This design was run with modified .lib files in place of the original ASAP7 PDK's. Gate delays, capacitances and power were changed (see the excerpt below), so these are not the results of the original ASAP7. The PDK's .lef, .gds and wire RC files are unchanged.

### src/rtl/cpu_pkg.sv
// Shared CPU definitions: MDU op encoding, MDU state enum and ALU control codes.
package cpu_pkg;

    localparam logic [2:0] MDU_NONE  = 3'd0;
    localparam logic [2:0] MDU_MULT  = 3'd1;
    localparam logic [2:0] MDU_MULTU = 3'd2;
    localparam logic [2:0] MDU_DIV   = 3'd3;
    localparam logic [2:0] MDU_DIVU  = 3'd4;
    localparam logic [2:0] MDU_MFHI  = 3'd5;
    localparam logic [2:0] MDU_MFLO  = 3'd6;
    localparam logic [2:0] MDU_RSVD  = 3'd7;

    typedef enum logic [1:0] {
        ST_IDLE = 2'd0,
        ST_MUL  = 2'd1,
        ST_DIV  = 2'd2
    } mdu_state_e;

    // Bit 3 only distinguishes sra from srl; the other ops ignore it.
    localparam logic [3:0] ALU_ADD = 4'b0000;
    localparam logic [3:0] ALU_SUB = 4'b0100;
    localparam logic [3:0] ALU_AND = 4'b0001;
    localparam logic [3:0] ALU_OR  = 4'b0101;
    localparam logic [3:0] ALU_XOR = 4'b0010;
    localparam logic [3:0] ALU_LUI = 4'b0110;
    localparam logic [3:0] ALU_SLL = 4'b0011;
    localparam logic [3:0] ALU_SRL = 4'b0111;
    localparam logic [3:0] ALU_SRA = 4'b1111;

    function automatic logic is_mdu_start(input logic [2:0] op);
        return (op == MDU_MULT) || (op == MDU_MULTU) || (op == MDU_DIV) || (op == MDU_DIVU);
    endfunction

    function automatic logic uses_mdu(input logic [2:0] op);
        return (op != MDU_NONE) && (op != MDU_RSVD);
    endfunction

endpackage

### src/rtl/pipe_exe_mdu_if.sv
// ID/EXE-side bundle of the EXE stage: decoded controls and operands in, results out.
interface pipe_exe_mdu_if #(
    parameter int unsigned WIDTH = 32,
    parameter int unsigned RN_W  = 5,
    parameter int unsigned SA_W  = 5
);
    logic             e_valid;
    logic [3:0]       ealuc;
    logic             ealuimm;
    logic             eshift;
    logic             ejal;
    logic [2:0]       emdu_op;
    logic [WIDTH-1:0] ea;
    logic [WIDTH-1:0] eb;
    logic [WIDTH-1:0] eimm;
    logic [SA_W-1:0]  esa;
    logic [WIDTH-1:0] epc4;
    logic [RN_W-1:0]  ern0;
    logic [WIDTH-1:0] ealu;
    logic [RN_W-1:0]  ern;
    logic             ezero;
    logic             estall;
    logic             mdu_busy;
    logic [WIDTH-1:0] hi;
    logic [WIDTH-1:0] lo;

    modport master (
        output e_valid, ealuc, ealuimm, eshift, ejal, emdu_op, ea, eb, eimm, esa, epc4, ern0,
        input  ealu, ern, ezero, estall, mdu_busy, hi, lo
    );

    modport slave (
        input  e_valid, ealuc, ealuimm, eshift, ejal, emdu_op, ea, eb, eimm, esa, epc4, ern0,
        output ealu, ern, ezero, estall, mdu_busy, hi, lo
    );
endinterface

### src/rtl/alu.sv
// Single-cycle ALU; shifts take their amount from operand a and shift operand b.
module alu
    import cpu_pkg::*;
#(
    parameter int unsigned WIDTH = 32
) (
    input  logic [WIDTH-1:0] a,
    input  logic [WIDTH-1:0] b,
    input  logic [3:0]       aluc,
    output logic [WIDTH-1:0] r
);
    localparam int unsigned SH_W = $clog2(WIDTH);
    localparam int unsigned HALF = WIDTH / 2;

    logic [SH_W-1:0] sh;
    assign sh = a[SH_W-1:0];

    always_comb begin
        r = '0;
        case (aluc[2:0])
            ALU_ADD[2:0]: r = a + b;
            ALU_SUB[2:0]: r = a - b;
            ALU_AND[2:0]: r = a & b;
            ALU_OR[2:0]:  r = a | b;
            ALU_XOR[2:0]: r = a ^ b;
            ALU_LUI[2:0]: r = {b[HALF-1:0], {HALF{1'b0}}};
            ALU_SLL[2:0]: r = b << sh;
            ALU_SRL[2:0]: begin
                if (aluc[3]) r = $signed(b) >>> sh;
                else         r = b >> sh;
            end
            default:      r = '0;
        endcase
    end
endmodule

### src/rtl/mux2x32.sv
// Two-way operand multiplexer.
module mux2x32 #(
    parameter int unsigned WIDTH = 32
) (
    input  logic [WIDTH-1:0] a0,
    input  logic [WIDTH-1:0] a1,
    input  logic             s,
    output logic [WIDTH-1:0] y
);
    assign y = s ? a1 : a0;
endmodule

### src/rtl/pipe_exe_mdu_mdu_iter.sv
// Iterative radix-2 multiply / restoring divide on magnitudes, with sign fix into HI/LO.
module mdu_iter
    import cpu_pkg::*;
#(
    parameter int unsigned WIDTH = 32
) (
    input  logic             clock,
    input  logic             resetn,
    input  logic             start,
    input  logic [2:0]       op,
    input  logic [WIDTH-1:0] a,
    input  logic [WIDTH-1:0] b,
    output logic             busy,
    output logic [WIDTH-1:0] hi,
    output logic [WIDTH-1:0] lo
);
    localparam int unsigned CNT_W = $clog2(WIDTH + 1);

    mdu_state_e       state;
    logic [CNT_W-1:0] cnt;
    logic [WIDTH-1:0] opb;
    logic [WIDTH-1:0] ph;
    logic [WIDTH-1:0] pl;
    logic             neg_lo;
    logic             neg_hi;
    logic             dz;

    logic             signed_op, a_neg, b_neg;
    logic [WIDTH-1:0] abs_a, abs_b;
    logic [WIDTH:0]   mul_sum, div_trial;
    logic [WIDTH-1:0] mul_ph, mul_pl, div_ph, div_pl;
    logic             div_ok;
    logic [2*WIDTH-1:0] mul_prod;

    assign signed_op = (op == MDU_MULT) || (op == MDU_DIV);
    assign a_neg     = signed_op & a[WIDTH-1];
    assign b_neg     = signed_op & b[WIDTH-1];
    assign abs_a     = a_neg ? -a : a;
    assign abs_b     = b_neg ? -b : b;

    // One shift-add step: ph accumulates, pl shifts the multiplier out and the product in.
    assign mul_sum   = {1'b0, ph} + (pl[0] ? {1'b0, opb} : {(WIDTH+1){1'b0}});
    assign mul_ph    = mul_sum[WIDTH:1];
    assign mul_pl    = {mul_sum[0], pl[WIDTH-1:1]};
    assign mul_prod  = {mul_ph, mul_pl};

    // One restoring step: ph is the partial remainder, pl shifts the dividend out and quotient in.
    assign div_trial = {ph, pl[WIDTH-1]} - {1'b0, opb};
    assign div_ok    = ~div_trial[WIDTH];
    assign div_ph    = div_ok ? div_trial[WIDTH-1:0] : {ph[WIDTH-2:0], pl[WIDTH-1]};
    assign div_pl    = {pl[WIDTH-2:0], div_ok};

    assign busy = (state != ST_IDLE);

    always_ff @(posedge clock or negedge resetn) begin
        if (!resetn) begin
            state  <= ST_IDLE;
            cnt    <= '0;
            opb    <= '0;
            ph     <= '0;
            pl     <= '0;
            neg_lo <= 1'b0;
            neg_hi <= 1'b0;
            dz     <= 1'b0;
            hi     <= '0;
            lo     <= '0;
        end else begin
            case (state)
                ST_IDLE: begin
                    if (start) begin
                        state  <= ((op == MDU_MULT) || (op == MDU_MULTU)) ? ST_MUL : ST_DIV;
                        cnt    <= CNT_W'(WIDTH);
                        opb    <= abs_b;
                        ph     <= '0;
                        pl     <= abs_a;
                        neg_lo <= a_neg ^ b_neg;
                        neg_hi <= a_neg;
                        dz     <= (b == '0);
                    end
                end
                ST_MUL: begin
                    ph  <= mul_ph;
                    pl  <= mul_pl;
                    cnt <= cnt - CNT_W'(1);
                    if (cnt == CNT_W'(1)) begin
                        {hi, lo} <= neg_lo ? -mul_prod : mul_prod;
                        state    <= ST_IDLE;
                    end
                end
                ST_DIV: begin
                    ph  <= div_ph;
                    pl  <= div_pl;
                    cnt <= cnt - CNT_W'(1);
                    if (cnt == CNT_W'(1)) begin
                        // A zero divisor leaves |dividend| in the remainder; the quotient is forced.
                        lo    <= dz ? '1 : (neg_lo ? -div_pl : div_pl);
                        hi    <= neg_hi ? -div_ph : div_ph;
                        state <= ST_IDLE;
                    end
                end
                default: state <= ST_IDLE;
            endcase
        end
    end
endmodule

### src/rtl/pipe_exe_mdu.sv
// EXE stage: single-cycle ALU path plus iterative MDU with HI/LO and dependency stall.
module pipe_exe_mdu
    import cpu_pkg::*;
#(
    parameter int unsigned WIDTH = 32,
    parameter int unsigned RN_W  = 5,
    parameter int unsigned SA_W  = 5
) (
    input logic           clock,
    input logic           resetn,
    pipe_exe_mdu_if.slave bus
);
    logic [WIDTH-1:0] sa_ext, alu_a, alu_b, alu_r, hi, lo, ealu;
    logic             busy;

    assign sa_ext = WIDTH'(bus.esa);

    mux2x32 #(.WIDTH(WIDTH)) u_mux_a (.a0(bus.ea), .a1(sa_ext),   .s(bus.eshift),  .y(alu_a));
    mux2x32 #(.WIDTH(WIDTH)) u_mux_b (.a0(bus.eb), .a1(bus.eimm), .s(bus.ealuimm), .y(alu_b));

    alu #(.WIDTH(WIDTH)) u_alu (.a(alu_a), .b(alu_b), .aluc(bus.ealuc), .r(alu_r));

    mdu_iter #(.WIDTH(WIDTH)) u_mdu (
        .clock  (clock),
        .resetn (resetn),
        .start  (bus.e_valid && is_mdu_start(bus.emdu_op)),
        .op     (bus.emdu_op),
        .a      (bus.ea),
        .b      (bus.eb),
        .busy   (busy),
        .hi     (hi),
        .lo     (lo)
    );

    // Link value wins over HI/LO moves, which win over the ALU result.
    always_comb begin
        ealu = alu_r;
        if (bus.ejal)                     ealu = bus.epc4;
        else if (bus.emdu_op == MDU_MFHI) ealu = hi;
        else if (bus.emdu_op == MDU_MFLO) ealu = lo;
    end

    assign bus.ealu     = ealu;
    assign bus.ern      = bus.ern0 | {RN_W{bus.ejal}};
    assign bus.ezero    = (alu_r == '0);
    assign bus.estall   = bus.e_valid && busy && uses_mdu(bus.emdu_op);
    assign bus.mdu_busy = busy;
    assign bus.hi       = hi;
    assign bus.lo       = lo;
endmodule

### src/flat_wrapper.sv
// flat-port wrapper written by rule: the top's interface ports become plain ports
module pipe_exe_mdu_flat import cpu_pkg::*;
#(
    parameter int unsigned WIDTH = 32,
    parameter int unsigned RN_W  = 5,
    parameter int unsigned SA_W  = 5
)
  (clock, resetn, bus_e_valid, bus_ealuc, bus_ealuimm, bus_eshift, bus_ejal, bus_emdu_op, bus_ea, bus_eb, bus_eimm, bus_esa, bus_epc4, bus_ern0, bus_ealu, bus_ern, bus_ezero, bus_estall, bus_mdu_busy, bus_hi, bus_lo);
  pipe_exe_mdu_if #(.WIDTH(WIDTH), .RN_W(RN_W), .SA_W(SA_W)) bus_i ();
  input logic clock;
  input logic resetn;
  input wire logic [$bits(bus_i.e_valid)-1:0] bus_e_valid;
  input wire logic [$bits(bus_i.ealuc)-1:0] bus_ealuc;
  input wire logic [$bits(bus_i.ealuimm)-1:0] bus_ealuimm;
  input wire logic [$bits(bus_i.eshift)-1:0] bus_eshift;
  input wire logic [$bits(bus_i.ejal)-1:0] bus_ejal;
  input wire logic [$bits(bus_i.emdu_op)-1:0] bus_emdu_op;
  input wire logic [$bits(bus_i.ea)-1:0] bus_ea;
  input wire logic [$bits(bus_i.eb)-1:0] bus_eb;
  input wire logic [$bits(bus_i.eimm)-1:0] bus_eimm;
  input wire logic [$bits(bus_i.esa)-1:0] bus_esa;
  input wire logic [$bits(bus_i.epc4)-1:0] bus_epc4;
  input wire logic [$bits(bus_i.ern0)-1:0] bus_ern0;
  output wire logic [$bits(bus_i.ealu)-1:0] bus_ealu;
  output wire logic [$bits(bus_i.ern)-1:0] bus_ern;
  output wire logic [$bits(bus_i.ezero)-1:0] bus_ezero;
  output wire logic [$bits(bus_i.estall)-1:0] bus_estall;
  output wire logic [$bits(bus_i.mdu_busy)-1:0] bus_mdu_busy;
  output wire logic [$bits(bus_i.hi)-1:0] bus_hi;
  output wire logic [$bits(bus_i.lo)-1:0] bus_lo;
  assign bus_i.e_valid = bus_e_valid;
  assign bus_i.ealuc = bus_ealuc;
  assign bus_i.ealuimm = bus_ealuimm;
  assign bus_i.eshift = bus_eshift;
  assign bus_i.ejal = bus_ejal;
  assign bus_i.emdu_op = bus_emdu_op;
  assign bus_i.ea = bus_ea;
  assign bus_i.eb = bus_eb;
  assign bus_i.eimm = bus_eimm;
  assign bus_i.esa = bus_esa;
  assign bus_i.epc4 = bus_epc4;
  assign bus_i.ern0 = bus_ern0;
  assign bus_ealu = bus_i.ealu;
  assign bus_ern = bus_i.ern;
  assign bus_ezero = bus_i.ezero;
  assign bus_estall = bus_i.estall;
  assign bus_mdu_busy = bus_i.mdu_busy;
  assign bus_hi = bus_i.hi;
  assign bus_lo = bus_i.lo;
  pipe_exe_mdu #(.WIDTH(WIDTH), .RN_W(RN_W), .SA_W(SA_W)) u_core (.clock(clock), .resetn(resetn), .bus(bus_i));
endmodule
### config.mk
export PLATFORM = asap7
export DESIGN_NAME = pipe_exe_mdu_flat
export DESIGN_NICKNAME = d
export VERILOG_FILES = /design/src/rtl/cpu_pkg.sv /design/src/rtl/pipe_exe_mdu_if.sv /design/src/rtl/alu.sv /design/src/rtl/mux2x32.sv /design/src/rtl/pipe_exe_mdu_mdu_iter.sv /design/src/rtl/pipe_exe_mdu.sv /design/src/flat_wrapper.sv
export SDC_FILE = /design/constraint.sdc
export NUM_CORES = 1
export LEC_CHECK = 0
export ABC_AREA = 1
export ABC_CLOCK_PERIOD_IN_PS = 359
export BC_NLDM_LIB_FILES = /design/modified/asap7sc7p5t_AO_RVT_FF_nldm_211120.lib /design/modified/asap7sc7p5t_INVBUF_RVT_FF_nldm_220122.lib /design/modified/asap7sc7p5t_OA_RVT_FF_nldm_211120.lib /design/modified/asap7sc7p5t_SIMPLE_RVT_FF_nldm_211120.lib /design/modified/asap7sc7p5t_SEQ_RVT_FF_nldm_220123.lib
export BUFFER_PORTS_ARGS = -buffer_cell BUFx2_ASAP7_75t_R
export CORE_MARGIN = 1
export CORE_UTILIZATION = 37
export CORNER = BC
export DETAILED_ROUTE_END_ITERATION = 12
export SETUP_SLACK_MARGIN = 2.0
export SLEW_MARGIN = 0
export SYNTH_ARGS = -nofsm -noshare
export SYNTH_HDL_FRONTEND = slang
export SYNTH_SLANG_ARGS = --single-unit
### constraint.sdc
# times in ps, capacitances in fF
create_clock -name clock -period 359 [get_ports clock]
set_clock_uncertainty 5 [all_clocks]
set_input_delay 17.95 -clock clock [delete_from_list [all_inputs] [get_ports clock]]
set_output_delay 17.95 -clock clock [all_outputs]
set_load 1 [all_outputs]
### asap7_excerpts/config.mk
# Some lines of asap7/config.mk
# The design's config.mk overrides what is set with ?=.
export DONT_USE_CELLS          = *x1p*_ASAP7* *xp*_ASAP7*
export DONT_USE_CELLS          += SDF* ICG*
export MIN_ROUTING_LAYER       ?= M2
export MIN_CLK_ROUTING_LAYER   ?= M4
export MAX_ROUTING_LAYER       ?= M7
### asap7_excerpts/tech.lef
# Some lines of asap7/lef/asap7_tech_1x_201209.lef
LAYER M1
  TYPE ROUTING ;
  DIRECTION VERTICAL ;
  PITCH 0.036 ;
  WIDTH 0.018 ;
END M1
LAYER M2
  TYPE ROUTING ;
  DIRECTION HORIZONTAL ;
  WIDTH 0.018 ;
  PITCH 0.045 0.036 ;
END M2
LAYER M3
  TYPE ROUTING ;
  DIRECTION VERTICAL ;
  PITCH 0.036 ;
  WIDTH 0.018 ;
END M3
LAYER M4
  TYPE ROUTING ;
  DIRECTION HORIZONTAL ;
  PITCH 0.048 ;
  WIDTH 0.024 ;
END M4
LAYER M5
  TYPE ROUTING ;
  DIRECTION VERTICAL ;
  PITCH 0.048 ;
  WIDTH 0.024 ;
END M5
LAYER M6
  TYPE ROUTING ;
  DIRECTION HORIZONTAL ;
  PITCH 0.064 ;
  WIDTH 0.032 ;
END M6
LAYER M7
  TYPE ROUTING ;
  DIRECTION VERTICAL ;
  PITCH 0.064 ;
  WIDTH 0.032 ;
  TYPE ROUTING ;
  DIRECTION VERTICAL ;
END M7
# Some lines of asap7/lef/asap7sc7p5t_28_R_1x_220121a.lef
SITE asap7sc7p5t
  CLASS CORE ;
  SIZE 0.054 BY 0.270 ;
END asap7sc7p5t
### asap7_excerpts/setRC.tcl
# Some lines of asap7/setRC.tcl
# kohm/um and fF/um, for estimates until the routed wires are extracted.
set_layer_rc -layer M2 -resistance 4.62311E-02 -capacitance 1.84542E-01
set_layer_rc -layer M3 -resistance 3.63251E-02 -capacitance 1.53955E-01
set_layer_rc -layer M4 -resistance 2.03083E-02 -capacitance 1.89434E-01
set_layer_rc -layer M5 -resistance 1.93005E-02 -capacitance 1.71593E-01
set_layer_rc -layer M6 -resistance 1.18619E-02 -capacitance 1.76146E-01
set_layer_rc -layer M7 -resistance 1.25311E-02 -capacitance 1.47030E-01
set_wire_rc -signal -resistance 3.23151E-02 -capacitance 1.73323E-01
set_wire_rc -clock -resistance 5.13971E-02 -capacitance 1.44549E-01
### asap7_excerpts/modified/cells.lib
/* modified .lib: these are not the original PDK's values */
/* Excerpt of the modified library that the flow read. Cells: for some kinds of gate, the type with
   the most instances after synthesis (run 1). It also covers part of the worst setup path after
   layout (run 1). Delay tables are given for some arcs of that path, cut to the rows and columns
   near its slews and loads. Further tables are examples, with their first few index points only.
   All files have the units and conditions of the first. Everything else is left out. */
/* /design/modified/asap7sc7p5t_AO_RVT_FF_nldm_211120.lib (modified) */
library (asap7sc7p5t_AO_RVT_FF_nldm_211120) {
  delay_model : table_lookup;
  capacitive_load_unit (1,ff);
  leakage_power_unit : "1pW";
  time_unit : "1ps";
  voltage_unit : "1V";
  input_threshold_pct_fall : 50;
  input_threshold_pct_rise : 50;
  nom_voltage : 0.77;
  output_threshold_pct_fall : 50;
  output_threshold_pct_rise : 50;
  slew_lower_threshold_pct_fall : 10;
  slew_lower_threshold_pct_rise : 10;
  slew_upper_threshold_pct_fall : 90;
  slew_upper_threshold_pct_rise : 90;
  lu_table_template (delay_template_7x7_x1) {
    variable_1 : input_net_transition;
    variable_2 : total_output_net_capacitance;
  }
  cell (AO21x1_ASAP7_75t_R) {
    area : 0.08748;
    leakage_power () {
      value : 119.742;
    }
    pin (Y) {
      direction : output;
      function : "(A1 * A2) + (B)";
      max_capacitance : 46.08;
    }
    pin (A1) {
      direction : input;
      capacitance : 0.477406;
    }
    pin (A2) {
      direction : input;
      capacitance : 0.488313;
    }
    pin (B) {
      direction : input;
      capacitance : 0.488537;
    }
  }
  cell (AOI21x1_ASAP7_75t_R) {
    area : 0.11664;
    pin (Y) {
      direction : output;
      function : "(!A1 * !B) + (!A2 * !B)";
      max_capacitance : 23.04;
      timing () {
        related_pin : "A2";
        timing_sense : negative_unate;
        timing_type : combinational;
        cell_fall (delay_template_7x7_x1) {
          index_1 ("10, 20");
          index_2 ("2.88, 5.76");
          values ( \
            "8.81866, 13.2659", \
            "10.2471, 14.8357" \
          );
        }
      }
    }
    pin (A1) {
      direction : input;
      capacitance : 0.954638;
    }
    pin (A2) {
      direction : input;
      capacitance : 0.839123;
    }
    pin (B) {
      direction : input;
      capacitance : 0.956047;
    }
  }
}
/* /design/modified/asap7sc7p5t_INVBUF_RVT_FF_nldm_220122.lib (modified) */
library (asap7sc7p5t_INVBUF_RVT_FF_nldm_211120) {
  lu_table_template (delay_template_7x7_x1) {
    variable_1 : input_net_transition;
    variable_2 : total_output_net_capacitance;
  }
  cell (BUFx2_ASAP7_75t_R) {
    area : 0.0729;
    leakage_power () {
      value : 146.994;
    }
    pin (Y) {
      direction : output;
      function : "A";
      max_capacitance : 92.16;
      timing () {
        related_pin : "A";
        timing_sense : positive_unate;
        timing_type : combinational;
        cell_fall (delay_template_7x7_x1) {
          index_1 ("5, 10, 20");
          index_2 ("1.44, 2.88, 5.76, 11.52, 23.04");
          values ( \
            "9.10867, 10.6117, 13.2063, 17.9268, 27.0788", \
            "10.2224, 11.7267, 14.3013, 19.0204, 28.1825", \
            "12.3478, 13.858, 16.4344, 21.1249, 30.2819" \
          );
        }
      }
    }
    pin (A) {
      direction : input;
      capacitance : 0.565501;
    }
  }
  cell (INVx1_ASAP7_75t_R) {
    area : 0.04374;
    leakage_power () {
      value : 53.4906;
    }
    pin (Y) {
      direction : output;
      function : "!A";
      max_capacitance : 46.08;
      timing () {
        related_pin : "A";
        timing_sense : negative_unate;
        timing_type : combinational;
        cell_rise (delay_template_7x7_x1) {
          index_1 ("20, 40");
          index_2 ("0.72, 1.44");
          values ( \
            "8.59948, 11.4391", \
            "11.4668, 15.2323" \
          );
        }
      }
    }
    pin (A) {
      direction : input;
      capacitance : 0.60167;
    }
  }
}
/* /design/modified/asap7sc7p5t_OA_RVT_FF_nldm_211120.lib (modified) */
library (asap7sc7p5t_OA_RVT_FF_nldm_211120) {
  lu_table_template (delay_template_7x7_x1) {
    variable_1 : input_net_transition;
    variable_2 : total_output_net_capacitance;
  }
  power_lut_template (power_template_7x7_x1) {
    variable_1 : input_transition_time;
    variable_2 : total_output_net_capacitance;
  }
  cell (OAI21x1_ASAP7_75t_R) {
    area : 0.11664;
    leakage_power () {
      value : 109.89;
    }
    pin (Y) {
      direction : output;
      function : "(!A1 * !A2) + (!B)";
      max_capacitance : 46.08;
      timing () {
        related_pin : "A1";
        timing_sense : negative_unate;
        timing_type : combinational;
        cell_fall (delay_template_7x7_x1) {
          index_1 ("5, 10, 20");
          index_2 ("0.72, 1.44, 2.88, 5.76");
          values ( \
            "3.11046, 3.93955, 5.53462, 8.6596", \
            "3.51536, 4.42979, 6.06047, 9.20489", \
            "4.08493, 5.12415, 6.98263, 10.2359" \
          );
        }
      }
      internal_power () {
        related_pin : "B";
        when : "(!A1 * A2)";
        rise_power (power_template_7x7_x1) {
          index_1 ("5, 10, 20");
          index_2 ("0.72, 1.44, 2.88");
          values ( \
            "0.318315, 0.32447, 0.33303", \
            "0.310941, 0.314655, 0.322503", \
            "0.311029, 0.313848, 0.316784" \
          );
        }
      }
    }
    pin (A1) {
      direction : input;
      capacitance : 1.07811;
    }
    pin (A2) {
      direction : input;
      capacitance : 0.93866;
    }
    pin (B) {
      direction : input;
      capacitance : 1.19963;
    }
  }
}
/* /design/modified/asap7sc7p5t_SIMPLE_RVT_FF_nldm_211120.lib (modified) */
library (asap7sc7p5t_SIMPLE_RVT_FF_nldm_250407) {
  lu_table_template (delay_template_7x7) {
    variable_1 : input_net_transition;
    variable_2 : total_output_net_capacitance;
  }
  power_lut_template (power_template_7x7) {
    variable_1 : input_transition_time;
    variable_2 : total_output_net_capacitance;
  }
  cell (AND2x2_ASAP7_75t_R) {
    area : 0.08748;
    cell_leakage_power : 128.859;
    leakage_power () {
      value : 128.859;
    }
    pin (Y) {
      direction : output;
      function : "(A * B)";
      max_capacitance : 92.16;
      timing () {
        related_pin : "A";
        timing_sense : positive_unate;
        timing_type : combinational;
        cell_rise (delay_template_7x7) {
          index_1 ("20, 40, 80");
          index_2 ("1.44, 2.88");
          values ( \
            "12.1692, 13.934", \
            "13.9273, 15.727", \
            "16.2994, 18.1573" \
          );
        }
      }
    }
    pin (A) {
      direction : input;
      capacitance : 0.395869;
    }
    pin (B) {
      direction : input;
      capacitance : 0.403908;
    }
  }
  cell (MAJx2_ASAP7_75t_R) {
    area : 0.13122;
    cell_leakage_power : 256.823;
    leakage_power () {
      value : 256.823;
    }
    pin (Y) {
      direction : output;
      function : "(A * B) + (A * C) + (B * C)";
      max_capacitance : 92.16;
      timing () {
        related_pin : "A";
        timing_sense : positive_unate;
        timing_type : combinational;
        cell_rise (delay_template_7x7) {
          index_1 ("5, 10, 20");
          index_2 ("1.44, 2.88, 5.76");
          values ( \
            "8.70782, 10.055, 12.3597", \
            "9.46462, 10.8098, 13.1088", \
            "10.9617, 12.3028, 14.5966" \
          );
        }
      }
    }
    pin (A) {
      direction : input;
      capacitance : 0.495067;
    }
    pin (B) {
      direction : input;
      capacitance : 0.938025;
    }
    pin (C) {
      direction : input;
      capacitance : 0.807795;
    }
  }
  cell (NAND2x1_ASAP7_75t_R) {
    area : 0.08748;
    cell_leakage_power : 113.916;
    leakage_power () {
      value : 113.916;
    }
    pin (Y) {
      direction : output;
      function : "(!A) + (!B)";
      max_capacitance : 46.08;
      timing () {
        related_pin : "B";
        timing_sense : negative_unate;
        timing_type : combinational;
        cell_rise (delay_template_7x7) {
          index_1 ("5, 10, 20, 40, 80");
          index_2 ("0.72, 1.44, 2.88, 5.76");
          values ( \
            "6.16731, 8.22897, 12.1544, 19.763", \
            "7.72583, 9.81723, 13.7513, 21.4132", \
            "9.94574, 12.7116, 17.0922, 24.7682", \
            "13.1964, 16.8201, 22.5709, 31.5676", \
            "18.0671, 22.8385, 30.3774, 42.2865" \
          );
        }
      }
    }
    pin (A) {
      direction : input;
      capacitance : 0.744496;
    }
    pin (B) {
      direction : input;
      capacitance : 0.745579;
    }
  }
  cell (NOR2x1_ASAP7_75t_R) {
    area : 0.08748;
    cell_leakage_power : 91.7458;
    leakage_power () {
      value : 91.7458;
    }
    pin (Y) {
      direction : output;
      function : "(!A * !B)";
      max_capacitance : 46.08;
      timing () {
        related_pin : "B";
        timing_sense : negative_unate;
        timing_type : combinational;
        cell_fall (delay_template_7x7) {
          index_1 ("5, 10, 20");
          index_2 ("0.72, 1.44, 2.88, 5.76");
          values ( \
            "2.99759, 3.94575, 5.75172, 9.26578", \
            "3.68874, 4.71761, 6.54118, 10.0775", \
            "4.58135, 5.94178, 8.11736, 11.7059" \
          );
        }
      }
      internal_power () {
        related_pin : "B";
        rise_power (power_template_7x7) {
          index_1 ("5, 10, 20");
          index_2 ("0.72, 1.44, 2.88");
          values ( \
            "0.611916, 0.626057, 0.637431", \
            "0.596193, 0.607921, 0.623376", \
            "0.593415, 0.599365, 0.609222" \
          );
        }
      }
    }
    pin (A) {
      direction : input;
      capacitance : 1.05676;
    }
    pin (B) {
      direction : input;
      capacitance : 1.07106;
    }
  }
  cell (OR2x2_ASAP7_75t_R) {
    area : 0.08748;
    cell_leakage_power : 111.071;
    leakage_power () {
      value : 111.071;
    }
    pin (Y) {
      direction : output;
      function : "(A) + (B)";
      max_capacitance : 92.16;
      timing () {
        related_pin : "A";
        timing_sense : positive_unate;
        timing_type : combinational;
        cell_rise (delay_template_7x7) {
          index_1 ("5, 10, 20");
          index_2 ("1.44, 2.88, 5.76");
          values ( \
            "9.57008, 11.1481, 13.93", \
            "10.6157, 12.1897, 14.9768", \
            "12.5866, 14.1605, 16.9401" \
          );
        }
      }
    }
    pin (A) {
      direction : input;
      capacitance : 0.430589;
    }
    pin (B) {
      direction : input;
      capacitance : 0.429032;
    }
  }
  cell (TIEHIx1_ASAP7_75t_R) {
    area : 0.04374;
    cell_leakage_power : 0.994573;
    leakage_power () {
      value : 0.994573;
    }
    pin (H) {
      direction : output;
      function : "1";
    }
  }
  cell (XOR2x2_ASAP7_75t_R) {
    area : 0.16038;
    cell_leakage_power : 148.257;
    leakage_power () {
      value : 148.257;
    }
    pin (Y) {
      direction : output;
      function : "(A * !B) + (!A * B)";
      max_capacitance : 92.16;
      timing () {
        related_pin : "A";
        timing_sense : non_unate;
        timing_type : combinational;
        cell_rise (delay_template_7x7) {
          index_1 ("5, 10");
          index_2 ("1.44, 2.88");
          values ( \
            "23.4709, 26.0977", \
            "24.9618, 27.5928" \
          );
        }
      }
    }
    pin (A) {
      direction : input;
      capacitance : 0.926118;
    }
    pin (B) {
      direction : input;
      capacitance : 1.00602;
    }
  }
}
/* /design/modified/asap7sc7p5t_SEQ_RVT_FF_nldm_220123.lib (modified) */
library (asap7sc7p5t_SEQ_RVT_FF_nldm_220123) {
  lu_table_template (delay_template_7x7) {
    variable_1 : input_net_transition;
    variable_2 : total_output_net_capacitance;
  }
  power_lut_template (passive_power_template_7x1) {
    variable_1 : input_transition_time;
  }
  cell (DFFASRHQNx1_ASAP7_75t_R) {
    area : 0.37908;
    leakage_power () {
      value : 207.831;
    }
    pin (QN) {
      direction : output;
      function : "IQN";
      max_capacitance : 46.08;
      timing () {
        related_pin : "CLK";
        timing_sense : non_unate;
        timing_type : rising_edge;
        cell_rise (delay_template_7x7) {
          index_1 ("5, 10");
          index_2 ("0.72, 1.44");
          values ( \
            "34.3578, 37.6425", \
            "35.7669, 39.0609" \
          );
        }
      }
    }
    pin (CLK) {
      direction : input;
      capacitance : 0.377364;
      internal_power () {
        when : "(!D * !RESETN * !SETN * !QN)";
        rise_power (passive_power_template_7x1) {
          index_1 ("5, 10");
          values ( \
            "0.391365, 0.385702" \
          );
        }
      }
    }
    pin (D) {
      direction : input;
      capacitance : 0.467572;
    }
    pin (RESETN) {
      direction : input;
      capacitance : 0.602182;
    }
    pin (SETN) {
      direction : input;
      capacitance : 0.873345;
    }
    ff (IQN,IQNN) {
      clear : "!SETN";
      clocked_on : "CLK";
      next_state : "!D";
      preset : "!RESETN";
    }
  }
}
The following results are with the modified .lib, not the original.
Yosys cells after proc, flatten, opt, wreduce, memory -nomap -nowiden
Index checks and enable logic that the tools add are counted.
- register bits after elaboration: 171
- input bits: 151
- output and inout port bits: 104
- logic and storage cells: 106
- add/sub/neg operators: 10
- equal/unequal tests: 21
- shift-type cells: 3
- muxes and demuxes: 31
- bitwise logic cells: 8
- reductions and logical operators: 23
- operators with widths (cell ; number):
    two-way mux 32 bit ; 19
    one-hot mux 32 bit (8 select lines) ; 1
    one-hot mux 32 bit (3 select lines) ; 2
    negator 32 bit ; 4
    one-hot mux 32 bit (2 select lines) ; 2
    logical NOT 32 bit ; 2
    two-way mux 64 bit ; 1
    negator 64 bit ; 1
    adder 32 x 32 -> 33 bit ; 1
    subtractor 33 x 32 -> 33 bit ; 1
    adder 32 bit ; 1
    AND 32 bit ; 1
    bitwise OR 32 bit ; 1
    left shift 32 x 5 -> 32 bit ; 1
    >> shifter 32 x 5 -> 32 bit ; 1
    >>> shifter 32 x 5 -> 32 bit ; 1
    subtractor 32 bit ; 1
    XOR 32 bit ; 1
    equality test 3 bit (second input constant) ; 7
    equality test 3 x 2 -> 1 bit (second input constant) ; 4
    one-hot mux 6 bit (2 select lines) ; 1
    AND reduction 2 bit ; 4
    equality test 3 x 1 -> 1 bit (second input constant) ; 2
    equality test 6 x 1 -> 1 bit (second input constant) ; 1
    21 further kinds ; 35

Longest topological paths before layout
Gate-level depths: netlist (run 1).
- depth after elaboration: 7
- depth in mapped cells: 28
- mapped depth without buffers: 27

By module
Synthesis (run 1) repeated with hierarchy kept, for this count alone.
- cell total of the unflattened synthesis: 5365
- area total of the unflattened synthesis: 568.226 um^2
- by module, submodules not included (module ; instances ; cells an instance ; area each (um^2) ; sequential area each (um^2)):
    mdu_iter ; 1 ; 3217 ; 355.621 ; 64.823
    alu ; 1 ; 1603 ; 152.682 ; 0.000
    pipe_exe_mdu ; 1 ; 337 ; 33.126 ; 0.000
    mux2x32 ; 2 ; 104 ; 13.399 ; 0.000

Worst setup path before layout (run 1)
OpenSTA, ideal clock, no wires.
- path type: input-to-output
- start: input port bus_ealuc[0]
- end: output port bus_ezero
- arrival: 254.7 ps
- required time: 336.0 ps
- setup slack: 81.4 ps
- stages: 25
- path buffers: 2
- cells stage by stage: NOR2x1 > NAND2x1 > BUFx2 > BUFx2 > NAND2x1 > XOR2x2 > INVx1 > FAx1 > INVx1 > NAND2x1 > OAI21x1 > OAI21x1 > OAI21x1 > AOI21x1 > INVx1 > AOI21x1 > OAI21x1 > INVx1 > OAI21x1 > OAI21x1 > NOR2x1 > NAND2x1 > NOR2x1 > NAND2x2 > NOR3x1
- cells in the longest elaborated chain, start to end: 3
- elaborated cells between the ends (all ways): 10
- those cells by class: eq/ne: 7; mux: 1; reduce/logical: 2
- RTL lines (item ; line ; text):
    start: declaration ; flat_wrapper.sv:13 ; input wire logic [$bits(bus_i.ealuc)-1:0] bus_ealuc;
    equality test 3 bit (tied with other cells) ; alu.sv:20 ; case (aluc[2:0])
    one-hot mux 32 bit (8 select lines) * ; alu.sv:20 ;
    logical NOT 32 bit * ; pipe_exe_mdu.sv:45 ; assign bus.ezero = (alu_r == '0);
    end: declaration ; flat_wrapper.sv:26 ; output wire logic [$bits(bus_i.ezero)-1:0] bus_ezero;
Every way passes the cells marked *; elsewhere a longest branch is shown, timed or not.

Worst setup path after layout (run 1)
- start: input port bus_eshift
- end: output port bus_ezero
- cells in the longest elaborated chain, start to end: 5
- elaborated cells between the ends (all ways): 12
- those cells by class: add/sub: 2; shift: 3; mux: 3; bitwise: 3; reduce/logical: 1
- RTL lines (item ; line ; text):
    start: declaration ; flat_wrapper.sv:15 ; input wire logic [$bits(bus_i.eshift)-1:0] bus_eshift;
    two-way mux 32 bit * ; mux2x32.sv:10 ; assign y = s ? a1 : a0;
    parallel branches: the longest is 2 deep, another holds subtractor 32 bit ; - ;
    one-hot mux 32 bit (8 select lines) * ; alu.sv:20 ;
    logical NOT 32 bit * ; pipe_exe_mdu.sv:45 ;
Mark *: on every way between the ends.

The excerpt's cells in the synthesized netlist (run 1)
- cells by type (library cell ; number ; area of all instances (um^2)):
    NOR2x1 ; 1146 ; 100.252
    INVx1 ; 651 ; 28.475
    OAI21x1 ; 485 ; 56.570
    AO21x1 ; 348 ; 30.443
    NAND2x1 ; 236 ; 20.645
    AOI21x1 ; 208 ; 24.261
    BUFx2 ; 179 ; 13.049
    DFFASRHQNx1 ; 171 ; 64.823
    AND2x2 ; 144 ; 12.597
    XOR2x2 ; 92 ; 14.755
    MAJx2 ; 22 ; 2.887
    OR2x2 ; 21 ; 1.837
    TIEHIx1 ; 1 ; 0.044
    types not in the excerpt (35) ; 1007 ; 122.749
    all cells ; 4711 ; 493.387

Slew, load and delay along the final worst setup path (run 1)
Extracted parasitics: loads include the wires, and delays are computed at the effective capacitance, not at the whole load.
- path type: input-to-output
- arrival at the input port: 18.0 ps
- arcs (library cell ; arc ; edges ; wire delay to the input (ps) ; input transition (ps) ; output load (fF) ; arc delay (ps)):
    BUFx2 ; A->Y ; fall->fall ; 0.0 ; 0.1 ; 18.88 ; 19.8
    INVx2 ; A->Y ; fall->rise ; 3.7 ; 39.2 ; 5.21 ; 19.4
    AND2x2 ; A->Y ; rise->rise ; 0.6 ; 25.3 ; 2.42 ; 13.7
    NOR2x1 ; B->Y ; rise->fall ; 0.4 ; 8.4 ; 2.62 ; 5.9
    INVx2 ; A->Y ; fall->rise ; 0.2 ; 9.3 ; 8.46 ; 14.6
    BUFx6f ; A->Y ; rise->rise ; 1.3 ; 28.7 ; 58.88 ; 14.9
    OAI21x1 ; B->Y ; rise->fall ; 45.5 ; 145.5 ; 3.84 ; 18.2
    INVx1 ; A->Y ; fall->rise ; 0.7 ; 25.0 ; 1.16 ; 11.2
    OAI21x1 ; A1->Y ; rise->fall ; 0.1 ; 13.3 ; 1.33 ; 4.5
    AOI21x1 ; A2->Y ; fall->rise ; 0.0 ; 13.0 ; 1.20 ; 8.2
    OAI21x1 ; A1->Y ; rise->fall ; 0.1 ; 15.8 ; 1.97 ; 5.4
    OAI21x1 ; A2->Y ; fall->rise ; 0.1 ; 7.3 ; 1.82 ; 5.9
    AOI21x1 ; A2->Y ; rise->fall ; 0.3 ; 15.0 ; 5.74 ; 13.0
    NAND2x1 ; B->Y ; fall->rise ; 1.9 ; 29.6 ; 1.11 ; 13.2
    NOR2x1 ; B->Y ; rise->fall ; 0.0 ; 14.6 ; 1.28 ; 5.0
    OAI21x1 ; B->Y ; fall->rise ; 0.1 ; 5.7 ; 1.37 ; 3.0
    NOR2x1 ; A->Y ; rise->fall ; 0.2 ; 7.9 ; 0.83 ; 4.2
    NAND2x1 ; A->Y ; fall->rise ; 0.0 ; 4.6 ; 1.53 ; 9.7
    NOR3x1 ; A->Y ; rise->fall ; 0.1 ; 13.8 ; 1.12 ; 5.1
    NAND2x1 ; B->Y ; fall->rise ; 0.1 ; 7.4 ; 1.45 ; 9.0
    NOR3x1 ; A->Y ; rise->fall ; 0.1 ; 14.4 ; 1.08 ; 5.2
    NAND2x1 ; B->Y ; fall->rise ; 0.1 ; 7.3 ; 1.58 ; 9.3
    NOR3x1 ; A->Y ; rise->fall ; 0.1 ; 14.1 ; 2.79 ; 7.1
    BUFx2 ; A->Y ; fall->fall ; 1.2 ; 12.4 ; 1.57 ; 10.8
- arrival: 311.6 ps
- required time: 336.0 ps
- setup slack: 24.5 ps

The following results are with the modified .lib, not the original.
==> run_results.csv, run 1 <==
group,metric,value,unit
synthesis,yosysTopAreaCellShare,20.32,%
clock_tree,cts_tree,"built",
setup_path,cp_max_fo,52,
power_and_ir_drop,p_sw,6413,uW
sta,worst_pin_slew,214.7,ps
sta,post-route-period-util,93.18,%
synthesis,ys_ff_latch,171,
finish,layout_commonest_cell,"NOR2x1",
power_and_ir_drop,seqPwrFrac,15.1,%
finish,fin_cells,5432,
floorplanning,chipHeight,38.52,um
setup_path,reg2regPathDepth,25,
route,wl_m2,6455,um
placed_design,place_congestion,0.6622,
synthesis,synthFlopType,"DFFASRHQNx1",
floorplanning,die_x,38.52,um
floorplanning,ios,255,
route,drt-initial-drc-count,955,
setup_path,r2r_slack,43,ps
sta,timing.final.setup_violations,0,
route,firstDrtPassIters,4,
grt,grt_max_degree,92,
finish,num_antenna_cells,0,
finish,drive_above_1_share,23.86,%
worst_hold_path,holdPathStages,4,
route,wl_per_cell,3.004,um
route,routed_wl,16320,um
grt,grt.total_usage,12.85,%
floorplanning,die_area,0.001483,mm^2
sta,maxSlewViolCount,0,
clock_tree,insertion_delay,44,ps
finish,fill_cells,7106,
floorplanning,start_util,37.41,%
run_status,status,"finished clean",
setup_path,crit_path_end_kind,"output port",
finish,layout_common_cells,"1146 x NOR2x1, 648 x INVx1, 485 x OAI21x1, 348 x AO21x1, 338 x BUFx2",
worst_hold_path,hp-start,"bus_ea[28]",
setup_path,cp-start-kind,"input pin",
setup_path,r2r_end,"u_core.u_mdu.hi[28]$_DFFE_PN0P_",
synthesis,ys_top_cells_by_area,"NOR2x1 20%, DFFASRHQNx1 13%, OAI21x1 11%, OA21x2 6.5%, AO21x1 6.2%",
clock_tree,cts_root_buffer,"BUFx8",
clock_tree,cts_made_buffers,17,
route,drc_errors,0,
run,maxCapViolations,0,
setup_path,cp.required,336,ps
clock_tree,clkSlewWorstSetupHoldPaths,7,ps
sta,relSlewSlack,32.91,%
synthesis,async_reset_ff_share,100.0,%
synthesis,syn_avg_cell_area,0.1047,um^2
worst_hold_path,min_to,"u_core.u_mdu.pl[28]$_DFFE_PN0P_",
setup_path,r2r-start,"u_core.u_mdu.pl[31]$_DFFE_PN0P_",
power_and_ir_drop,peakVddDrop,0.009326,V
power_and_ir_drop,power.density,21830,mW/mm^2
sta,max_freq,2989,MHz
sta,hold_viol_final,0,
setup_path,path_class,"input pin to output port",
grt,grt_pass1_vias,36570,
clock_tree,cts_buffer_depth,2,
setup_path,critPathArrivalTime,312,ps
synthesis,ys_warn_count,1,
grt,grt-ovfl-total,0,
clock_tree,cts_sinks,171,
sta,fin_setup_tns,0,ps
power_and_ir_drop,cellLeakagePower,0.4471,uW
floorplanning,core_area,0.001319,mm^2
synthesis,netlist_area,493.4,um^2
route,via_per_inst,7.948,
clock_tree,postCtsSetupBuffers,0,
route,m3WireLength,7359,um
clock_tree,h-tree-depth,4,
placed_design,dp_cells,5316,
finish,fin_nets,5239,
grt,grt_pass1_wl,23210,um
power_and_ir_drop,clkPwrFrac,6.4,%
power_and_ir_drop,p_comb_share,78.5,%
floorplanning,rows,134,
synthesis,synth_top_area_cell,"NOR2x1",
placed_design,io_buffers,254,
synthesis,ys_types,48,
placed_design,dp_hpwl,13750,um
power_and_ir_drop,netSwitchingFraction,55.30,%
route,vias,43180,
sta,holdWs,2.527,ps
finish,syn_to_final_growth,7.657,%
sta,post-route-min-period,334.5,ps
synthesis,seq_area_frac_synth,13.14,%
sta,rsz0062_at_grt,"false",
route,wl_m4,2126,um
route,final_antenna_net_count,0,
worst_hold_path,hp-class,"input pin to flop",
power_and_ir_drop,p_int,5183,uW
synthesis,syn-instance-count,4711,
[area by class of cell]
| type | count | area (um^2) | share of cell area (%) |
|---|---|---|---|
| Tie cell | 171 | 7.480 | 1.408 |
| Clock buffer | 20 | 6.299 | 1.186 |
| Tap cell | 336 | 9.798 | 1.845 |
| Multi-Input combinational cell | 3641 | 380.5 | 71.64 |
| Sequential cell | 171 | 64.82 | 12.20 |
| Inverter | 687 | 30.75 | 5.789 |
| Timing Repair Buffer | 394 | 30.12 | 5.671 |
| Clock inverter | 12 | 1.356 | 0.2553 |
[state kept, by name (all words and copies together), names as in the netlist]
signal               cells
u_core.u_mdu.cnt         6
u_core.u_mdu.pl         32
u_core.u_mdu.neg_hi      1
u_core.u_mdu.ph         32
u_core.u_mdu.dz          1
u_core.u_mdu.opb        32
u_core.u_mdu.lo         32
u_core.u_mdu.neg_lo      1
u_core.u_mdu.hi         32
u_core.u_mdu.state       2
[per-layer routing]
| layer | part of all wire [%] | track usage [%] | up-vias |
|---|---|---|---|
| M4 | 13 | 3.900 | 227 |
| M6 | 0.031 | 0.004148 | 2 |
| M1 | - | - | 16110 |
| M7 | 0.067 | 0.07464 | - |
| M5 | 2.2 | 2.242 | 4 |
| M2 | 40 | 32.55 | 23850 |
| M3 | 45 | 24.06 | 2983 |
[stage by stage]
step | instance area, um^2 | setup WS [ps] | utilization, % | power (uW)
after floorplan | 500.8 | 81.36 | - | 9484
after global routing | 531.2 | 22.31 | 40.28 | 12080
after CTS | 531.1 | 38.05 | 40.27 | 11520
after global placement | 517.4 | 38.85 | 39.23 | 10680
after detailed placement | 517.4 | 38.60 | 39.23 | 10730
final | 531.2 | 24.48 | 40.28 | 11600
[worst max-delay path: stages]
cell and delay (ps):
BUFx2 20, INVx2 19, AND2x2 14, NOR2x1 6
INVx2 15, BUFx6f 15, OAI21x1 18, INVx1 11
OAI21x1 4, AOI21x1 8, OAI21x1 5, OAI21x1 6
AOI21x1 13, NAND2x1 13, NOR2x1 5, OAI21x1 3
NOR2x1 4, NAND2x1 10, NOR3x1 5, NAND2x1 9
NOR3x1 5, NAND2x1 9, NOR3x1 7, BUFx2 11
[what timing repair did]
item                      4_1_cts  5_1_grt
hold endpoints to repair       78        1
hold buffers                   83        1
resized for setup               0        0
[logic make-up after synthesis]
| family | after synthesis | synth area share [%] |
|---|---|---|
| xor+xnor | 108 | 3.517 |
| buf+inv | 898 | 9.725 |
| flops | 171 | 13.14 |
| compound gates | 1622 | 36.86 |
| other cells | 1 | 0.008865 |
| fa+ha+maj | 27 | 0.7920 |
| simple gates | 1884 | 35.95 |
[power groups by stage]
stage	combinational, uW	sequential (uW)	clock (uW)
after floorplan	7800	1680	0
after global placement	8930	1750	0
after detailed placement	8980	1750	0
after CTS	9030	1740	755
after global routing	9540	1770	772
final	9110	1750	740
[how the worst max path moves through the flow]
stage | start | end | slack (ps) | depth (start not counted)
6_report | bus_eshift | bus_ezero | 24 | 24
3_5_place_dp | bus_ealuimm | bus_ezero | 39 | 26
2_1_floorplan | bus_ealuc[0] | bus_ezero | 81 | 25
4_1_cts | bus_ealuimm | bus_ezero | 38 | 26
3_3_place_gp | bus_ealuimm | bus_ezero | 39 | 26
5_1_grt | bus_ealuimm | bus_ezero | 22 | 26
[Yosys cell counts, types with 2 or more instances]
cell and n:
BUFx3 19, AO221x1 51, DFFASRHQNx1 171, AND4x1 14, OAI21x1 485, NOR2x1 1146, AOI21x1 208, AO21x1 348
OR3x1 4, FAx1 5, BUFx2 179, AND3x1 127, OA21x2 316, NAND2x1 236, NOR3x1 109, AO22x1 13
OAI22x1 55, BUFx12f 6, MAJx2 22, AO32x1 6, OR4x1 15, NOR2x2 20, AOI211x1 9, OR2x2 21
AND2x2 144, AND5x1 2, OR5x1 4, INVx2 33, INVx1 651, AOI221x1 12, NAND2x2 29, XNOR2x2 14
AND2x4 2, AOI22x1 30, BUFx6f 6, OA211x2 30, NAND3x1 9, OA22x2 59, XOR2x2 92
Power figures use the tool's default switching activity.
==> run 2: changes to the inputs <==
- CORE_UTILIZATION: 37 -> 52
- PLACE_DENSITY: unset -> 0.72
The following results are with the modified .lib, not the original.
==> run 2 against run 1 <==
  * Fmax grew 2.3%
  * Sequential cell count is the same
  * Sequential power is essentially flat
  * Final cell count shrank 1.5%
  * Highest routed layer is now M6
==> run_results.csv, run 2 (synthesis results as in run 1) <==
group,metric,value,unit
setup_path,worstSetupEndpoint,"bus_ezero",
finish,final_cell_area,527.0,um^2
route,drt-initial-drc-count,843,
grt,grt.total_usage,16.50,%
power_and_ir_drop,cellLeakagePower,0.4443,uW
setup_path,path_class,"input pin to output port",
power_and_ir_drop,clkPwrFrac,6.3,%
placed_design,dp_hpwl,12810,um
sta,maxSlewViolCount,0,
finish,layout_common_cells,"1146 x NOR2x1, 649 x INVx1, 485 x OAI21x1, 348 x AO21x1",
worst_hold_path,hp-start,"bus_ea[6]",
clock_tree,cts_sinks,171,
route,via_per_inst,8.064,
sta,hold_viol_final,0,
sta,relSlewSlack,24.14,%
clock_tree,cts_buffer_depth,2,
floorplanning,rows,113,
finish,multi_input_area,380.5,um^2
setup_path,cp_max_fo,39,
clock_tree,h-tree-depth,4,
power_and_ir_drop,finalPower,11510,uW
setup_path,reg2regPathDepth,25,
power_and_ir_drop,seqPwrFrac,15.1,%
finish,syn_to_final_growth,6.815,%
grt,m3_usage,30.94,%
sta,worst_pin_slew,242.7,ps
setup_path,r2r_end,"u_core.u_mdu.hi[28]$_DFFE_PN0P_",
grt,grt.busiest_layer,"M2",
floorplanning,start_util,52.63,%
grt,grt_use_m4,7.109,%
power_and_ir_drop,power.density,21840,mW/mm^2
setup_path,critPathArrivalTime,304,ps
grt,grt_pass1_vias,36550,
route,firstDrtPassIters,4,
grt,m2_usage,40.01,%
sta,fin_setup_tns,0,ps
power_and_ir_drop,p_comb_share,78.6,%
clock_tree,clkSlewWorstSetupHoldPaths,7,ps
floorplanning,chipHeight,32.80,um
placed_design,io_buffers,254,
placed_design,place_congestion,0.6835,
sta,rsz0062_at_grt,"false",
setup_path,crit_path_end_kind,"output port",
setup_path,critPathLaunch,"bus_eshift",
route,routed_wl,15220,um
worst_hold_path,hp-class,"input pin to flop",
clock_tree,cts_root_buffer,"BUFx8",
sta,timing.final.setup_violations,0,
sta,max_freq,3058,MHz
finish,post-route-util,56.22,%
setup_path,cp.required,336,ps
grt,grt_max_degree,93,
finish,fill_cells,5605,
route,final_antenna_net_count,0,
route,drc_errors,0,
power_and_ir_drop,peakVddDrop,0.01360,V
placed_design,place_area,515.2,um^2
clock_tree,cts_made_buffers,17,
clock_tree,postCtsSetupBuffers,0,
finish,drive_above_1_share,23.41,%
clock_tree,cts_tree,"built",
route,wl_per_cell,2.844,um
sta,postLayoutSetupSlackWorst,32.00,ps
floorplanning,core_area,937.5,um^2
floorplanning,die_x,32.80,um
floorplanning,ios,255,
route,vias,43140,
grt,grt-ovfl-total,0,
power_and_ir_drop,p_int,5159,uW
finish,fin_nets,5211,
clock_tree,insertion_delay,44,ps
power_and_ir_drop,netSwitchingFraction,55.16,%
setup_path,r2r_slack,47,ps
run,maxCapViolations,0,
setup_path,r2r-start,"u_core.u_mdu.pl[31]$_DFFE_PN0P_",
setup_path,cp-start-kind,"input pin",
sta,post-route-min-period,327.0,ps
grt,grt_pass1_wl,21910,um
run_status,status,"finished clean",
power_and_ir_drop,p_sw,6348,uW
finish,num_antenna_cells,0,
finish,layout_commonest_cell,"NOR2x1",
placed_design,pre_cts_slack,51.15,ps
sta,post-route-period-util,91.09,%
floorplanning,die_area,0.001076,mm^2
finish,regArea,64.82,um^2
run 2: cell count changes in the layout (fill, tap and decap cells not counted), moves of 2 or more:
| cell | previous run | this run |
|---|---|---|
| BUFx12 | 0 | 2 |
| INVx4 | 5 | 3 |
| INVx6 | 4 | 2 |
| BUFx3 | 46 | 41 |
| BUFx2 | 338 | 316 |
| BUFx5 | 1 | 3 |
run 2: area by class of cell:
class,count,share of cell area [%]
multi-input combinational,3641,72.21
sequential,171,12.30
inverter,687,5.832
timing repair buffer,366,5.301
tap,283,1.566
tie,171,1.419
clock buffer,23,1.245
clock inverter,8,0.1300
run 2: power groups by stage:
stage | Combinational, uW | Sequential [uW] | Clock [uW]
3_3_place_gp | 8820 | 1740 | 0
3_5_place_dp | 8890 | 1750 | 0
5_1_grt | 9420 | 1760 | 743
6_report | 9040 | 1740 | 721
4_1_cts | 8920 | 1740 | 722
2_1_floorplan | 7800 | 1680 | 0
run 2: how the worst min path moves through the flow:
stage	slack [ps]	to	depth (start not counted)
2_1_floorplan	-3	u_core.u_mdu.cnt[0]$_DFFE_PN0P_	0
3_3_place_gp	24	u_core.u_mdu.lo[25]$_DFFE_PN0P_	1
3_5_place_dp	24	u_core.u_mdu.lo[26]$_DFFE_PN0P_	1
4_1_cts	0.2	u_core.u_mdu.opb[5]$_DFFE_PN0P_	4
5_1_grt	0.7	u_core.u_mdu.opb[5]$_DFFE_PN0P_	4
6_report	1	u_core.u_mdu.pl[6]$_DFFE_PN0P_	6
run 2: metrics by stage:
| step | cells | hold WS [ps] |
|---|---|---|
| final | 5350 | 1.258 |
| after global routing | 5350 | 0.6509 |
| after CTS | 5349 | 0.1940 |
| after detailed placement | 5257 | 23.66 |
| after global placement | 5257 | 23.51 |
| after floorplan | 4881 | -2.770 |
run 2: timing repair:
item	in CTS	in global routing
hold buffers	61	1
hold endpoints to repair	91	1
resized for setup	0	0
run 2: critical path, stage by stage:
cell and delay [ps]:
BUFx2 14, BUFx3 22, NOR2x1 10, AOI21x1 11, BUFx3 20, NOR2x1 22
OAI21x1 11, INVx1 9, OAI21x1 6, AOI21x1 7, OAI21x1 8, OAI21x1 5
AOI21x1 17, NAND2x1 10, NOR2x1 5, OAI21x1 4, NOR2x1 4, NAND2x1 7
NOR3x1 5, NAND2x1 8, NOR3x1 4, NAND2x1 7, NOR3x1 8, BUFx2 10
run 2: metal layers:
metal / wire (um) / up-vias
M4: 2610 / 225
M1: - / 16050
M5: 360 / 5
M2: 5429 / 23340
M7: 0 / -
M3: 6810 / 3521
M6: 5 / 0
==> run 3: changes to the inputs <==
- ABC_AREA: 1 -> 0
The following results are with the modified .lib, not the original.
==> run 3 against run 2 <==
  * Total power is 3.9% higher
  * Combinational power grew 3.5%
  * Clock power grew 7.8%
  * Global-route usage is 1.1 points higher
  * Critical path type unchanged
  * Highest routed layer is now M7
==> run_results.csv, run 3 <==
group,metric,value,unit
run_status,status,"finished clean",
synthesis,syn_avg_cell_area,0.1168,um^2
route,wl_per_cell,3.314,um
synthesis,synth_common_cells,"367 x AO21x1, 344 x AND2x2, 324 x BUFx2, 324 x XNOR2x2, 243 x OA21x2",
floorplanning,ios,255,
sta,relSlewSlack,31.97,%
grt,grt.total_usage,17.64,%
power_and_ir_drop,power.density,24100,mW/mm^2
placed_design,place_congestion,0.7166,
route,routed_wl,15140,um
sta,timing.final.setup_violations,0,
placed_design,io_buffers,254,
worst_hold_path,hp-class,"input pin to flop",
sta,postLayoutSetupSlackWorst,0.5358,ps
synthesis,yosysTopAreaCellShare,14.37,%
finish,syn_to_final_growth,9.966,%
sta,worst_pin_slew,217.7,ps
floorplanning,core_area,856.6,um^2
floorplanning,start_util,52.67,%
power_and_ir_drop,cellLeakagePower,0.4302,uW
floorplanning,die_x,31.46,um
synthesis,seq_area_frac_synth,14.37,%
finish,layout_common_cells,"366 x AO21x1, 349 x BUFx2, 342 x AND2x2, 324 x XNOR2x2, 243 x OA21x2",
grt,grt_max_degree,99,
setup_path,crit_chain,"BUFx2, INVx2, BUFx3, AOI21x1, BUFx6f, AND2x2, OA211x2, INVx1, AND4x1, OR3x1, OA31x2, OA21x2, AND5x1, AND4x1, AND4x1, AND4x1, AND4x1, AND4x2, BUFx2",
setup_path,crit_top_cell,"AND4x1",
synthesis,ys_warn_count,1,
setup_path,cpPeakStageDelay,31,ps
route,via_per_inst,9.101,
clock_tree,cts_tree,"built",
floorplanning,chipHeight,31.46,um
sta,post-route-min-period,358.5,ps
route,m3WireLength,7192,um
finish,post-route-util,57.92,%
sta,post-route-period-util,99.85,%
synthesis,ys_top_cells_by_area,"DFFASRHQNx1 14%, XNOR2x2 12%, AO21x1 7.1%, AND2x2 6.7%, OA21x2 5.5%",
sta,rsz0062_at_grt,"false",
route,drt-initial-drc-count,1279,
synthesis,synthFlopType,"DFFASRHQNx1",
route,firstDrtPassIters,5,
grt,grt_pass1_vias,34800,
floorplanning,die_area,989.4,um^2
synthesis,synth_top_area_cell,"DFFASRHQNx1",
setup_path,slowest_stage,"AND2x2",
finish,layout_commonest_cell,"AO21x1",
finish,num_antenna_cells,0,
setup_path,crit_path_end_kind,"output port",
grt,grt-ovfl-total,0,
setup_path,cp.required,336,ps
route,vias,41580,
route,final_antenna_net_count,0,
clock_tree,cts_sinks,171,
sta,holdWs,0.6489,ps
grt,grt_pass1_wl,21490,um
synthesis,netlist_area,451.2,um^2
clock_tree,clkSlewWorstSetupHoldPaths,7,ps
clock_tree,cts_buffer_depth,2,
sta,max_freq,2790,MHz
sta,hold_viol_final,0,
power_and_ir_drop,peakVddDrop,0.01368,V
placed_design,place_area,480.6,um^2
synthesis,ys_ff_latch,171,
finish,drive_above_1_share,48.35,%
setup_path,path_class,"input pin to output port",
route,wl_m2,4748,um
clock_tree,insertion_delay,49,ps
setup_path,cp_max_fo,45,
clock_tree,h-tree-depth,4,
synthesis,yosysMostFrequentCell,"AO21x1",
route,wl_m4,2456,um
synthesis,ys_types,51,
synthesis,async_reset_ff_share,100.0,%
placed_design,pre_cts_slack,10.49,ps
finish,fin_nets,4442,
clock_tree,cts_made_buffers,17,
clock_tree,cts_root_buffer,"BUFx8",
placed_design,dp_hpwl,12150,um
synthesis,syn-instance-count,3864,
floorplanning,rows,108,
sta,fin_setup_tns,0,ps
route,drc_errors,0,
finish,final_cell_area,496.1,um^2
sta,maxSlewViolCount,0,
setup_path,cp-start-kind,"input pin",
setup_path,critPathArrivalTime,336,ps
run,maxCapViolations,0,
-- run 3: cell count changes in the layout (fill, tap and decap cells not counted), sizes merged, moves of 73 or more --
cell / previous run / this run
NOR2: 1166 / 114
INV: 695 / 219
OAI21: 485 / 96
XNOR2: 15 / 325
AND2: 146 / 344
BUF: 389 / 582
OR3: 4 / 169
OA211: 30 / 163
OR2: 21 / 127
NOR3: 110 / 19
AOI21: 208 / 133
OA21: 316 / 243
-- run 3: path summary, 6_finish.rpt --
| check | end | depth (start not counted) | startpoint | slack (ps) |
|---|---|---|---|---|
| setup / recovery | bus_ezero | 19 | bus_eshift | 0.5 |
| hold / removal | u_core.u_mdu.opb[21]$_DFFE_PN0P_ | 4 | bus_eb[21] | 0.6 |
| setup reg to reg | u_core.u_mdu.hi[31]$_DFFE_PN0P_ | 17 | u_core.u_mdu.ph[12]$_DFFE_PN0P_ | 5 |
| hold reg to reg | u_core.u_mdu.lo[4]$_DFFE_PN0P_ | 1 | u_core.u_mdu.lo[4]$_DFFE_PN0P_ | 26 |
| max in group asynchronous | u_core.u_mdu.lo[10]$_DFFE_PN0P_ | 5 | resetn | 229 |
| min in group asynchronous | u_core.u_mdu.opb[26]$_DFFE_PN0P_ | 4 | resetn | 1 |
-- run 3: through the flow --
step           power (uW)  instances
6_report            11960       4569
5_1_grt             12290       4569
4_1_cts             11820       4562
3_5_place_dp        11010       4439
3_3_place_gp        10960       4439
2_1_floorplan        9554       4034
-- run 3: worst max-delay path, delay by kind of cell --
family / cells / cell delay [ps]
AO/OA/AOI/OAI: 4 / 48
buffers and inverters: 6 / 71
AND/OR/NAND/NOR: 9 / 161
-- run 3: power by group --
part | internal, uW | leakage (uW) | switching, uW
registers | 1460 | 0.0216 | 357
clock network | 473 | 0.0130 | 304
logic | 4860 | 0.396 | 4500
-- run 3: repair_timing --
action                     in CTS  in global routing
hold endpoints to repair       75                 20
hold buffers                   92                  4
setup buffers                   0                  3
setup endpoints to repair       0                  2
gates resized for setup         0                 10
-- run 3: logic make-up after synthesis --
| family | synth area share [%] |
|---|---|
| compound gates | 34.67 |
| xor+xnor | 14.19 |
| fa+ha+maj | 2.408 |
| buf+inv | 7.346 |
| flops | 14.37 |
| other cells | 0.009695 |
| simple gates | 27.01 |
-- run 3: final cells by class --
class                      instances  area (um^2)
clock buffer                      23        7.086
multi-input combinational       3154        353.5
fill                            4953        360.5
timing repair buffer             559        45.04
sequential                       171        64.82
clock inverter                     8       0.9477
tap                              271        7.902
tie                              171        7.480
inverter                         212        9.346
-- run 3: metal layers --
layer  share of wire [%]  vias up  global-route usage (%)
M6                  0.34       10                0.006249
M4                    16      510                   6.805
M3                    48     3917                   35.60
M5                   4.4       53                   4.941
M7                  0.14        -                  0.2518
M2                    31    22520                   38.50
M1                     -    14570                       -
